`src/rtl/logic_analyser_capture_if.sv`:
```
// rtl/logic_analyser_capture_if.sv - probe/output bus of the logic-analyser capture channel
// master drives the probe and observes the output; slave is the capture block.
interface logic_analyser_capture_if #(
  parameter int WIDTH = 4
);
  logic [WIDTH-1:0] io_in0;
  logic [WIDTH-1:0] io_out0;

  modport master (output io_in0, input io_out0);
  modport slave (input io_in0, output io_out0);
endinterface

```
`src/rtl/logic_analyser_capture.sv`:
```
// rtl/logic_analyser_capture.sv - single-channel trigger, capture and cyclic replay
// Arms on reset, captures DEPTH samples from the first probe change, then replays them forever.
module logic_analyser_capture #(
  parameter int WIDTH = 4,
  parameter int DEPTH = 16
) (
  input  logic                      clk,
  input  logic                      reset,
  logic_analyser_capture_if.slave   io_bus
);

  localparam int AW = $clog2(DEPTH);

  typedef enum logic [1:0] {
    ARMED   = 2'd0,
    CAPTURE = 2'd1,
    REPLAY  = 2'd2
  } state_t;

  state_t           r_state;
  logic [WIDTH-1:0] r_prev;
  logic [AW-1:0]    r_wr_ptr;
  logic [AW-1:0]    r_rd_ptr;
  logic [WIDTH-1:0] r_out_q;
  logic [WIDTH-1:0] r_mem [DEPTH];

  logic [WIDTH-1:0] w_sample;
  assign w_sample       = io_bus.io_in0;
  assign io_bus.io_out0 = r_out_q;

  // Capture memory is deliberately left uncleared by reset.
  always_ff @(posedge clk) begin
    if (reset) begin
      r_state  <= ARMED;
      r_prev   <= '0;
      r_wr_ptr <= '0;
      r_rd_ptr <= '0;
      r_out_q  <= '0;
    end else begin
      case (r_state)
        ARMED: begin
          r_prev  <= w_sample;
          r_out_q <= w_sample;
          if (w_sample != r_prev) begin
            r_mem[0] <= w_sample;
            r_wr_ptr <= AW'(1);
            r_state  <= CAPTURE;
          end
        end
        CAPTURE: begin
          r_mem[r_wr_ptr] <= w_sample;
          r_prev          <= w_sample;
          r_out_q         <= w_sample;
          r_wr_ptr        <= r_wr_ptr + AW'(1);
          if (r_wr_ptr == AW'(DEPTH - 1)) begin
            r_rd_ptr <= '0;
            r_state  <= REPLAY;
          end
        end
        REPLAY: begin
          r_out_q  <= r_mem[r_rd_ptr];
          r_rd_ptr <= r_rd_ptr + AW'(1);
        end
        default: r_state <= ARMED;
      endcase
    end
  end

endmodule

```
`src/flat_wrapper.sv`:
```
// flat-port wrapper written by rule: the top's interface ports become plain ports
module logic_analyser_capture_flat 
#(
  parameter int WIDTH = 4,
  parameter int DEPTH = 16
)
  (clk, reset, io_bus_io_in0, io_bus_io_out0);
  logic_analyser_capture_if #(.WIDTH(WIDTH)) io_bus_i ();
  input  logic clk;
  input  logic reset;
  input wire logic [$bits(io_bus_i.io_in0)-1:0] io_bus_io_in0;
  output wire logic [$bits(io_bus_i.io_out0)-1:0] io_bus_io_out0;
  assign io_bus_i.io_in0 = io_bus_io_in0;
  assign io_bus_io_out0 = io_bus_i.io_out0;
  logic_analyser_capture #(.WIDTH(WIDTH), .DEPTH(DEPTH)) u_core (.clk(clk), .reset(reset), .io_bus(io_bus_i));
endmodule
```
`config.mk`:
```
export PLATFORM = asap7
export DESIGN_NAME = logic_analyser_capture_flat
export DESIGN_NICKNAME = d
export VERILOG_FILES = /design/src/rtl/logic_analyser_capture_if.sv /design/src/rtl/logic_analyser_capture.sv /design/src/flat_wrapper.sv
export SDC_FILE = /design/constraint.sdc
export NUM_CORES = 1
export LEC_CHECK = 0
export BUFFER_PORTS_ARGS = -buffer_cell BUFx2_ASAP7_75t_R
export CORE_MARGIN = 1
export CORE_UTILIZATION = 40
export CORNER = BC
export DETAILED_ROUTE_END_ITERATION = 8
export PLACE_DENSITY = 0.65
export REMOVE_ABC_BUFFERS = 1
export SETUP_SLACK_MARGIN = 40.0
export SYNTH_ARGS = -nofsm -noshare
export SYNTH_HDL_FRONTEND = slang
export SYNTH_SLANG_ARGS = --single-unit
```
`constraint.sdc`:
```
# times in ps, capacitances in fF
create_clock -name clk -period 190 [get_ports clk]
set_input_delay 19 -clock clk [delete_from_list [all_inputs] [get_ports clk]]
set_output_delay 19 -clock clk [all_outputs]
set_load 0.5 [all_outputs]
```
==> flow_summary_export.csv, run 1 <==
group,metric,value,unit
die,design.core.area,150,um^2
power,pwr-share-seq,51.7,%
sta,fmax,5580,MHz
die,initial_core_util,40.8,%
die,dieHeight,14.3,um
min_path,hold_depth,3,
sta,min_period,179,ps
job,drv_cap,0,
clocking,h-tree-depth,3,
critical_path,critPathMaxFanout,8,
power,pwr-share-comb,16.5,%
yosys,syn_area_per_cell,0.131,um^2
die,die-area,206,um^2
critical_path,worst_setup_path_start_kind,"register",
critical_path,rr_endpoint,"u_core.r_mem[14][0]",
drt,wl,1180,um
power,ir_drop,8.64,mV
final_layout,drive_gt1_share,49.0,%
yosys,synth_cells,467,
sta,finClkSkew,3.30,ps
power,finalPower,1.55,mW
die,io_pins,10,
min_path,hold_class,"input port to register",
critical_path,cp-end-kind,"register",
die,rows,45,
yosys,seq_area_frac_synth,41.1,%
critical_path,path_cells,"INVx8 -> OR3x2 -> OR5x2 -> NAND2x1 -> OA21x2",
power,p_per_area,22200,mW/mm^2
drt,routed-via-count,4075,
grt,grt_overflow,0,
clocking,cts.clk_slew.worst_paths,19,ps
sta,finalSetupViolations,0,
critical_path,cp.buffers_inverters,1,
clocking,cts_tree,"done",
critical_path,cp.arrival,220,ps
grt,grt_pass1_vias,3731,
yosys,yosysTopAreaCell,"DFFHQNx1",
yosys,yosysWarnings,1,
clocking,clk_latency,49,ps
drt,detail_route.vias_per_cell,6.93,
placement,hpwl,814,um
sta,period_share,94.4,%
clocking,cts_root_buf,"BUFx4",
clocking,clock_path_buffers,2,
sta,relSlewSlack,82.1,%
power,p_clk_share,31.8,%
yosys,ys_seq_elements,86,
final_layout,area_growth,14.7,%
critical_path,crit_family,"simple AND/OR/NAND/NOR gates",
sta,slew_viol_final,0,
power,p_leak,49.7,nW
yosys,ys_types,30,
critical_path,slowest_stage,"DFFHQNx2",
clocking,cts_inserted_buffers,9,
yosys,synth_area,61.0,um^2
power,intPower,1.17,mW
critical_path,rr_worst_depth,5,
min_path,hold_start,"reset",
run_status,status,"finished clean",
yosys,yosys-top-cells-count,"86 x DFFHQNx1, 80 x NAND2x1, 75 x OA21x2",
grt,grt_start_max_net_pins,27,
drt,drc,0,
final_layout,n_antenna_cell,0,
yosys,post-synth-top-count-cell,"DFFHQNx1",
grt,grt_usage,7.28,%
final_layout,final_util,46.8,%
drt,wl_per_cell,2.01,um
final_layout,final_nets,499,
critical_path,critical_path.max_stage_delay,53,ps
grt,grt_pass1_wl,1900,um
sta,worstMarginPinSlew,57.4,ps
power,switching_power,0.379,mW
clocking,cts_hold_buffers,0,
yosys,synthFlopType,"DFFHQNx1",
sta,setup_ws,10.7,ps
placement,place_ws,-9.19,ps
placement,port_buffers,9,
drt,drt-pass1-iter-count,3,
power,swShare,24.4,%
critical_path,cp.required,231,ps
drt,drt_iter0_drc,56,
die,die_x,14.3,um
critical_path,worstSetupPathType,"register to register",
critical_path,rrSetupSlack,11,ps
critical_path,r2r_start,"u_core.r_state[1]",
yosys,async_reset_ff_share,0,%
yosys,synth_top_area_share,41.1,%
placement,gp_congestion,0.559,
clocking,clock-sinks,86,
sta,finalHoldViolCount,0,
sta,rsz0062_at_grt,"true",
yosys,synth.top_cells.by_area,"DFFHQNx1 41%, OA21x2 13%, NAND2x1 11%, AO21x1 5.6%, AND2x2 5.0%",
drt,detail-route-antenna-nets,0,
==> worst register-to-register path: cells and delay by family (launching register included) <==
| kind | cells | stage delay, ps |
|---|---|---|
| flops | 1 | 53 |
| simple gates | 3 | 94 |
| buf+inv | 1 | 8 |
| compound gates | 1 | 17 |
==> worst max path at each step <==
stage,cells after the start,slack [ps],endpoint,start
floorplan,5,-85,u_core.io_bus.io_out0[1],register
global placement,5,-7,u_core.r_mem[14][3],u_core.r_state[1]
detailed placement,5,-9,u_core.r_mem[14][2],u_core.r_state[1]
CTS,5,13,u_core.r_mem[14][2],u_core.r_state[1]
global route,5,7,u_core.r_mem[14][0],u_core.r_state[1]
finish,5,11,u_core.r_mem[14][0],u_core.r_state[1]
==> routing by layer <==
| metal | track usage, % | wire (um) | vias to the layer above |
|---|---|---|---|
| M1 | - | - | 1627 |
| M2 | 17.5 | 505 | 2269 |
| M3 | 14.2 | 578 | 164 |
| M4 | 2.42 | 87 | 15 |
| M5 | 1.23 | 12 | 0 |
| M6 | 0 | 0 | 0 |
| M7 | 0 | 0 | - |
==> power by group through the flow <==
stage                     Clock (mW)  Combinational (mW)  Sequential (mW)
after floorplan                    0               0.197            0.819
after global placement             0               0.241            0.822
after detailed placement           0               0.242            0.822
after CTS                      0.496               0.251            0.800
after global routing           0.517               0.268            0.806
final                          0.493               0.257            0.803
==> cells by family after synthesis <==
group | share of synthesized area (%)
compound gates | 25.0
flops | 41.1
buf+inv | 7.10
xor+xnor | 1.31
simple gates | 25.4
==> sequential cells by signal, summed over array words and instances (netlist names), named ones only <==
register / flops
u_core.io_bus.io_out0: 4
u_core.r_state: 2
u_core.r_rd_ptr: 4
u_core.r_mem: 64
u_core.r_wr_ptr: 4
u_core.r_prev: 4
==> layout make-up <==
class / instances / area [um^2]
Fill cell: 721 / 79.6
Multi-Input combinational cell: 322 / 34.0
Sequential cell: 86 / 25.2
Timing Repair Buffer: 52 / 5.06
Tap cell: 90 / 2.62
Clock buffer: 15 / 1.97
Inverter: 22 / 1.09
Clock inverter: 1 / 0.0729
==> cell usage in the layout (no fill, tap or decap), types with 5 or more instances in the layout <==
cell type | Yosys | final
AND2x2 | 35 | 34
AND3x1 | 5 | 5
AO21x1 | 39 | 38
AO221x1 | 9 | 9
BUFx2 | 26 | 11
BUFx3 | 8 | 33
BUFx4 | 0 | 9
BUFx6f | 2 | 7
DFFHQNx1 | 86 | 80
DFFHQNx2 | 0 | 6
INVx1 | 21 | 19
NAND2x1 | 80 | 55
NAND2x2 | 0 | 25
NOR2x1 | 13 | 13
OA211x2 | 7 | 7
OA21x2 | 75 | 75
OR2x6 | 0 | 6
OR3x1 | 14 | 12
XNOR2x2 | 5 | 5
==> through the flow <==
| stage | cells | hold slack (ps) | area [um^2] | setup TNS [ps] |
|---|---|---|---|---|
| 3_3_place_gp | 558 | 44.3 | 63.7 | -40.0 |
| 5_1_grt | 588 | 8.10 | 70.0 | 0 |
| 4_1_cts | 587 | 8.15 | 68.6 | 0 |
| 2_1_floorplan | 429 | 13.7 | 57.7 | -2142 |
| 6_report | 588 | 9.27 | 70.0 | 0 |
| 3_5_place_dp | 558 | 44.1 | 63.7 | -86.3 |
==> repair_timing <==
| action | CTS | global route |
|---|---|---|
| setup buffers | 11 | 1 |
| cloned | 2 | 0 |
| pin swaps | 29 | 9 |
| setup endpoints to repair | 81 | 86 |
| gates resized for setup | 38 | 24 |
Power figures use the tool's default switching activity.
==> inputs of run 2 (changes only) <==
CORE_ASPECT_RATIO = 1.1   (was not set)
SKIP_CTS_REPAIR_TIMING = 1   (was not set)
==> flow_summary_export.csv, run 2 (synthesis results as in run 1) <==
group,metric,value,unit
die,die-area,206,um^2
drt,routed-via-count,4099,
sta,setup_ws,11.5,ps
die,rows,47,
grt,grt_overflow,0,
die,dieHeight,15.0,um
die,design.core.area,149,um^2
drt,wl,1190,um
critical_path,worstSetupPathType,"register to register",
final_layout,finalNonFillerCells,589,
sta,finalHoldViolCount,0,
final_layout,final_util,46.4,%
clocking,cts_root_buf,"BUFx4",
sta,period_share,94.0,%
grt,grt_pass1_wl,1880,um
clocking,cts_tree,"done",
power,p_leak,47.7,nW
clocking,h-tree-depth,3,
grt,grt_usage,7.10,%
sta,worstMarginPinSlew,59.8,ps
final_layout,area_growth,13.1,%
clocking,cts.clk_slew.worst_paths,19,ps
placement,port_buffers,9,
drt,detail-route-antenna-nets,0,
sta,slew_viol_final,0,
sta,finalSetupViolations,0,
drt,drc,0,
clocking,cts_inserted_buffers,9,
placement,place_area,63.8,um^2
grt,grt_start_max_net_pins,39,
critical_path,cp.arrival,219,ps
placement,gp_congestion,0.585,
min_path,hold_class,"input port to register",
clocking,clock_path_buffers,2,
critical_path,r2r_start,"u_core.r_prev[3]",
placement,place_ws,-6.23,ps
sta,finClkSkew,2.85,ps
final_layout,n_antenna_cell,0,
power,p_per_area,21400,mW/mm^2
placement,placedCellCount,560,
final_layout,largest_reg_flops,64,
power,ir_drop,5.08,mV
drt,drt_iter0_drc,95,
final_layout,layout_common_cells,"85 x DFFHQNx1, 75 x OA21x2, 59 x NAND2x1",
sta,holdWs,9.42,ps
drt,drt-pass1-iter-count,6,
sta,fmax,5600,MHz
min_path,hold_start,"reset",
grt,grt_pass1_vias,3691,
final_layout,layout_commonest_cell,"DFFHQNx1",
critical_path,cp.required,230,ps
clocking,clock-sinks,86,
sta,rsz0062_at_grt,"true",
run_status,status,"finished clean",
placement,hpwl,814,um
critical_path,worst_setup_path_start_kind,"register",
clocking,clk_latency,48,ps
critical_path,critPathMaxFanout,8,
drt,wl_per_cell,2.02,um
die,die_x,13.8,um
final_layout,drive_gt1_share,46.5,%
final_layout,final_nets,497,
critical_path,cp-end-kind,"register",
die,initial_core_util,41.0,%
sta,min_period,179,ps
die,io_pins,10,
final_layout,final_area,69.0,um^2
drt,detail_route.vias_per_cell,6.96,
job,drv_cap,0,
final_layout,max_flop_register,"u_core.r_mem",
sta,relSlewSlack,81.3,%
critical_path,setup.worst_path.start,"u_core.r_prev[3]",
==> run 2: final timing paths <==
kind                                           end  slack, ps  cells after the start
worst min-delay path            u_core.r_wr_ptr[1]          9                      4
worst max-delay path            u_core.r_mem[0][1]         11                      4
worst max register to register  u_core.r_mem[0][1]         11                      4
worst min register to register  u_core.r_mem[4][0]         45                      2
==> run 2: power by group <==
part           internal [mW]  switching (mW)
clock network          0.194           0.223
registers              0.755          0.0457
logic                  0.157          0.0993
total                   1.11           0.368
==> run 2: final cells by class <==
type	instances	area, um^2
multi-input combinational	322	33.9
sequential	86	25.1
fill	716	79.7
clock buffer	15	1.60
tap	94	2.74
timing repair buffer	50	4.56
inverter	22	1.06
==> run 2: metrics by stage <==
stage	power, mW	TNS [ps]
6_report	1.47	0
5_1_grt	1.51	0
4_1_cts	1.46	-49.4
3_5_place_dp	1.06	-121
3_3_place_gp	1.06	-74.6
2_1_floorplan	1.02	-2142
==> run 2: worst max-delay path, cell delays in order, from the launching register on <==
cell,delay [ps]
DFFHQNx1,45
XNOR2x2,27
OR5x2,50
NAND3x2,24
OA21x2,21
==> run 2: metal layers <==
metal  vias to the layer above  GRT usage [%]  routed length, um
M6                           0              0                  0
M7                           -              0                  0
M3                         174           14.0                592
M2                        2283           16.9                497
M4                          20           1.87                 78
M5                           0           1.75                 18
M1                        1622              -                  -
==> inputs of run 3 (changes only) <==
CORE_ASPECT_RATIO = 0.5   (was 1.1)
MAX_ROUTING_LAYER = M5   (was not set)
==> flow_summary_export.csv, run 3 (synthesis results as in run 1) <==
group,metric,value,unit
run_status,status,"finished clean",
power,p_clk_share,28.8,%
placement,hpwl,805,um
critical_path,rr_worst_depth,6,
power,pwr-share-seq,54.0,%
die,rows,32,
drt,detail_route.vias_per_cell,7.06,
grt,grt_usage,8.85,%
drt,wl_per_cell,2.05,um
final_layout,multiInputGateArea,34.0,um^2
die,io_pins,10,
final_layout,area_growth,11.9,%
critical_path,path_cells,"INVx8 -> OR5x1 -> OR4x1 -> BUFx6f -> NAND2x1 -> OA21x2",
critical_path,critPathMaxFanout,8,
critical_path,worst_setup_path_start_kind,"register",
job,drv_cap,0,
die,die-area,209,um^2
final_layout,drive_gt1_share,48.3,%
min_path,hold_path_end,"u_core.r_prev[3]",
sta,period_share,95.3,%
drt,drt-pass1-iter-count,4,
final_layout,layout_common_cells,"83 x DFFHQNx1, 75 x OA21x2, 53 x NAND2x1",
drt,detail-route-antenna-nets,0,
final_layout,max_flop_register,"u_core.r_mem",
clocking,clock_path_buffers,2,
sta,finClkSkew,3.12,ps
critical_path,crit_family,"simple AND/OR/NAND/NOR gates",
clocking,clk_latency,47,ps
sta,finalSetupViolations,0,
sta,worstMarginPinSlew,59.8,ps
placement,place_area,63.1,um^2
clocking,h-tree-depth,3,
clocking,cts_tree,"done",
die,dieHeight,10.7,um
power,switching_power,0.366,mW
die,design.core.area,150,um^2
drt,routed-via-count,3935,
critical_path,cp.required,230,ps
final_layout,finalNonFillerCells,557,
placement,gp_congestion,0.605,
final_layout,n_antenna_cell,0,
critical_path,cp.arrival,221,ps
clocking,cts_root_buf,"BUFx4",
placement,placedCellCount,531,
min_path,hold_class,"input port to register",
final_layout,final_nets,495,
sta,relSlewSlack,81.3,%
power,pwr-share-comb,17.2,%
critical_path,cp.buffers_inverters,2,
sta,rsz0062_at_grt,"true",
grt,grt_pass1_wl,1780,um
power,p_per_area,21900,mW/mm^2
critical_path,rrSetupSlack,9,ps
power,intPower,1.13,mW
critical_path,r2r_start,"u_core.r_state[1]",
final_layout,nFillCells,761,
drt,drc,0,
critical_path,worstSetupPathType,"register to register",
power,swShare,24.5,%
grt,grt_overflow,0,
final_layout,seq_area,25.1,um^2
die,initial_core_util,40.6,%
critical_path,slowest_stage,"DFFHQNx2",
power,ir_drop,4.12,mV
final_layout,layout_commonest_cell,"DFFHQNx1",
sta,fmax,5520,MHz
power,p_leak,47.8,nW
critical_path,rr_endpoint,"u_core.r_mem[10][2]",
clocking,cts.clk_slew.worst_paths,19,ps
sta,finalHoldViolCount,0,
critical_path,cp-end-kind,"register",
final_layout,largest_reg_flops,64,
drt,wl,1140,um
min_path,hold_depth,4,
drt,drt_iter0_drc,82,
grt,grt_pass1_vias,3532,
sta,slew_viol_final,0,
min_path,hold_start,"reset",
die,die_x,19.5,um
placement,port_buffers,9,
grt,grt_start_max_net_pins,27,
clocking,clock-sinks,86,
clocking,cts_inserted_buffers,9,
critical_path,critical_path.max_stage_delay,54,ps
sta,min_period,181,ps
final_layout,final_area,68.2,um^2
-- run 3: cell type report --
class,count,share of cell area (%)
Timing Repair Buffer,48,6.48
Clock buffer,15,2.46
Sequential cell,86,36.8
Tap cell,64,2.74
Multi-Input combinational cell,322,49.8
Inverter,22,1.69
-- run 3: how the worst max path moves through the flow --
stage,end,depth (start not counted),slack [ps],startpoint
floorplan,u_core.io_bus.io_out0[1],5,-85,register
global placement,u_core.r_mem[14][0],5,-5,u_core.r_state[1]
detailed placement,u_core.r_mem[14][2],5,-8,u_core.r_state[1]
CTS,u_core.r_mem[14][3],5,-7,u_core.r_state[1]
global route,u_core.r_mem[10][2],6,4,u_core.r_state[1]
finish,u_core.r_mem[10][2],6,9,u_core.r_state[1]
-- run 3: routing by layer --
layer,vias up,wire length (um),global-route usage (%)
M1,1619,-,-
M4,17,71,1.70
M5,0,18,1.29
M6,0,0,-
M7,-,0,-
M2,2175,511,17.0
M3,124,541,13.0
-- run 3: metrics by stage --
step / util, % / setup WS [ps] / total power [mW] / hold slack, ps / setup TNS (ps)
after CTS: 43.1 / -7.28 / 1.47 / -16.6 / -39.9
after global placement: 42.0 / -4.93 / 1.06 / 35.7 / -31.9
after detailed placement: 42.0 / -8.11 / 1.06 / 35.8 / -74.0
after floorplan: - / -84.7 / 1.02 / 13.7 / -2142
final: 45.4 / 8.92 / 1.49 / 9.76 / 0
after global routing: 45.4 / 4.29 / 1.53 / 8.24 / 0
-- run 3: power by group through the flow --
stage,combinational [mW],sequential (mW),clock (mW)
floorplan,0.197,0.819,0
finish,0.257,0.806,0.429
global placement,0.240,0.822,0
detailed placement,0.241,0.822,0
global route,0.268,0.809,0.453
CTS,0.242,0.798,0.434
-- run 3: tightest hold or removal path, cell delays in order --
cell,delay (ps)
BUFx2,10
BUFx2,17
BUFx2,16
NOR2x1,7
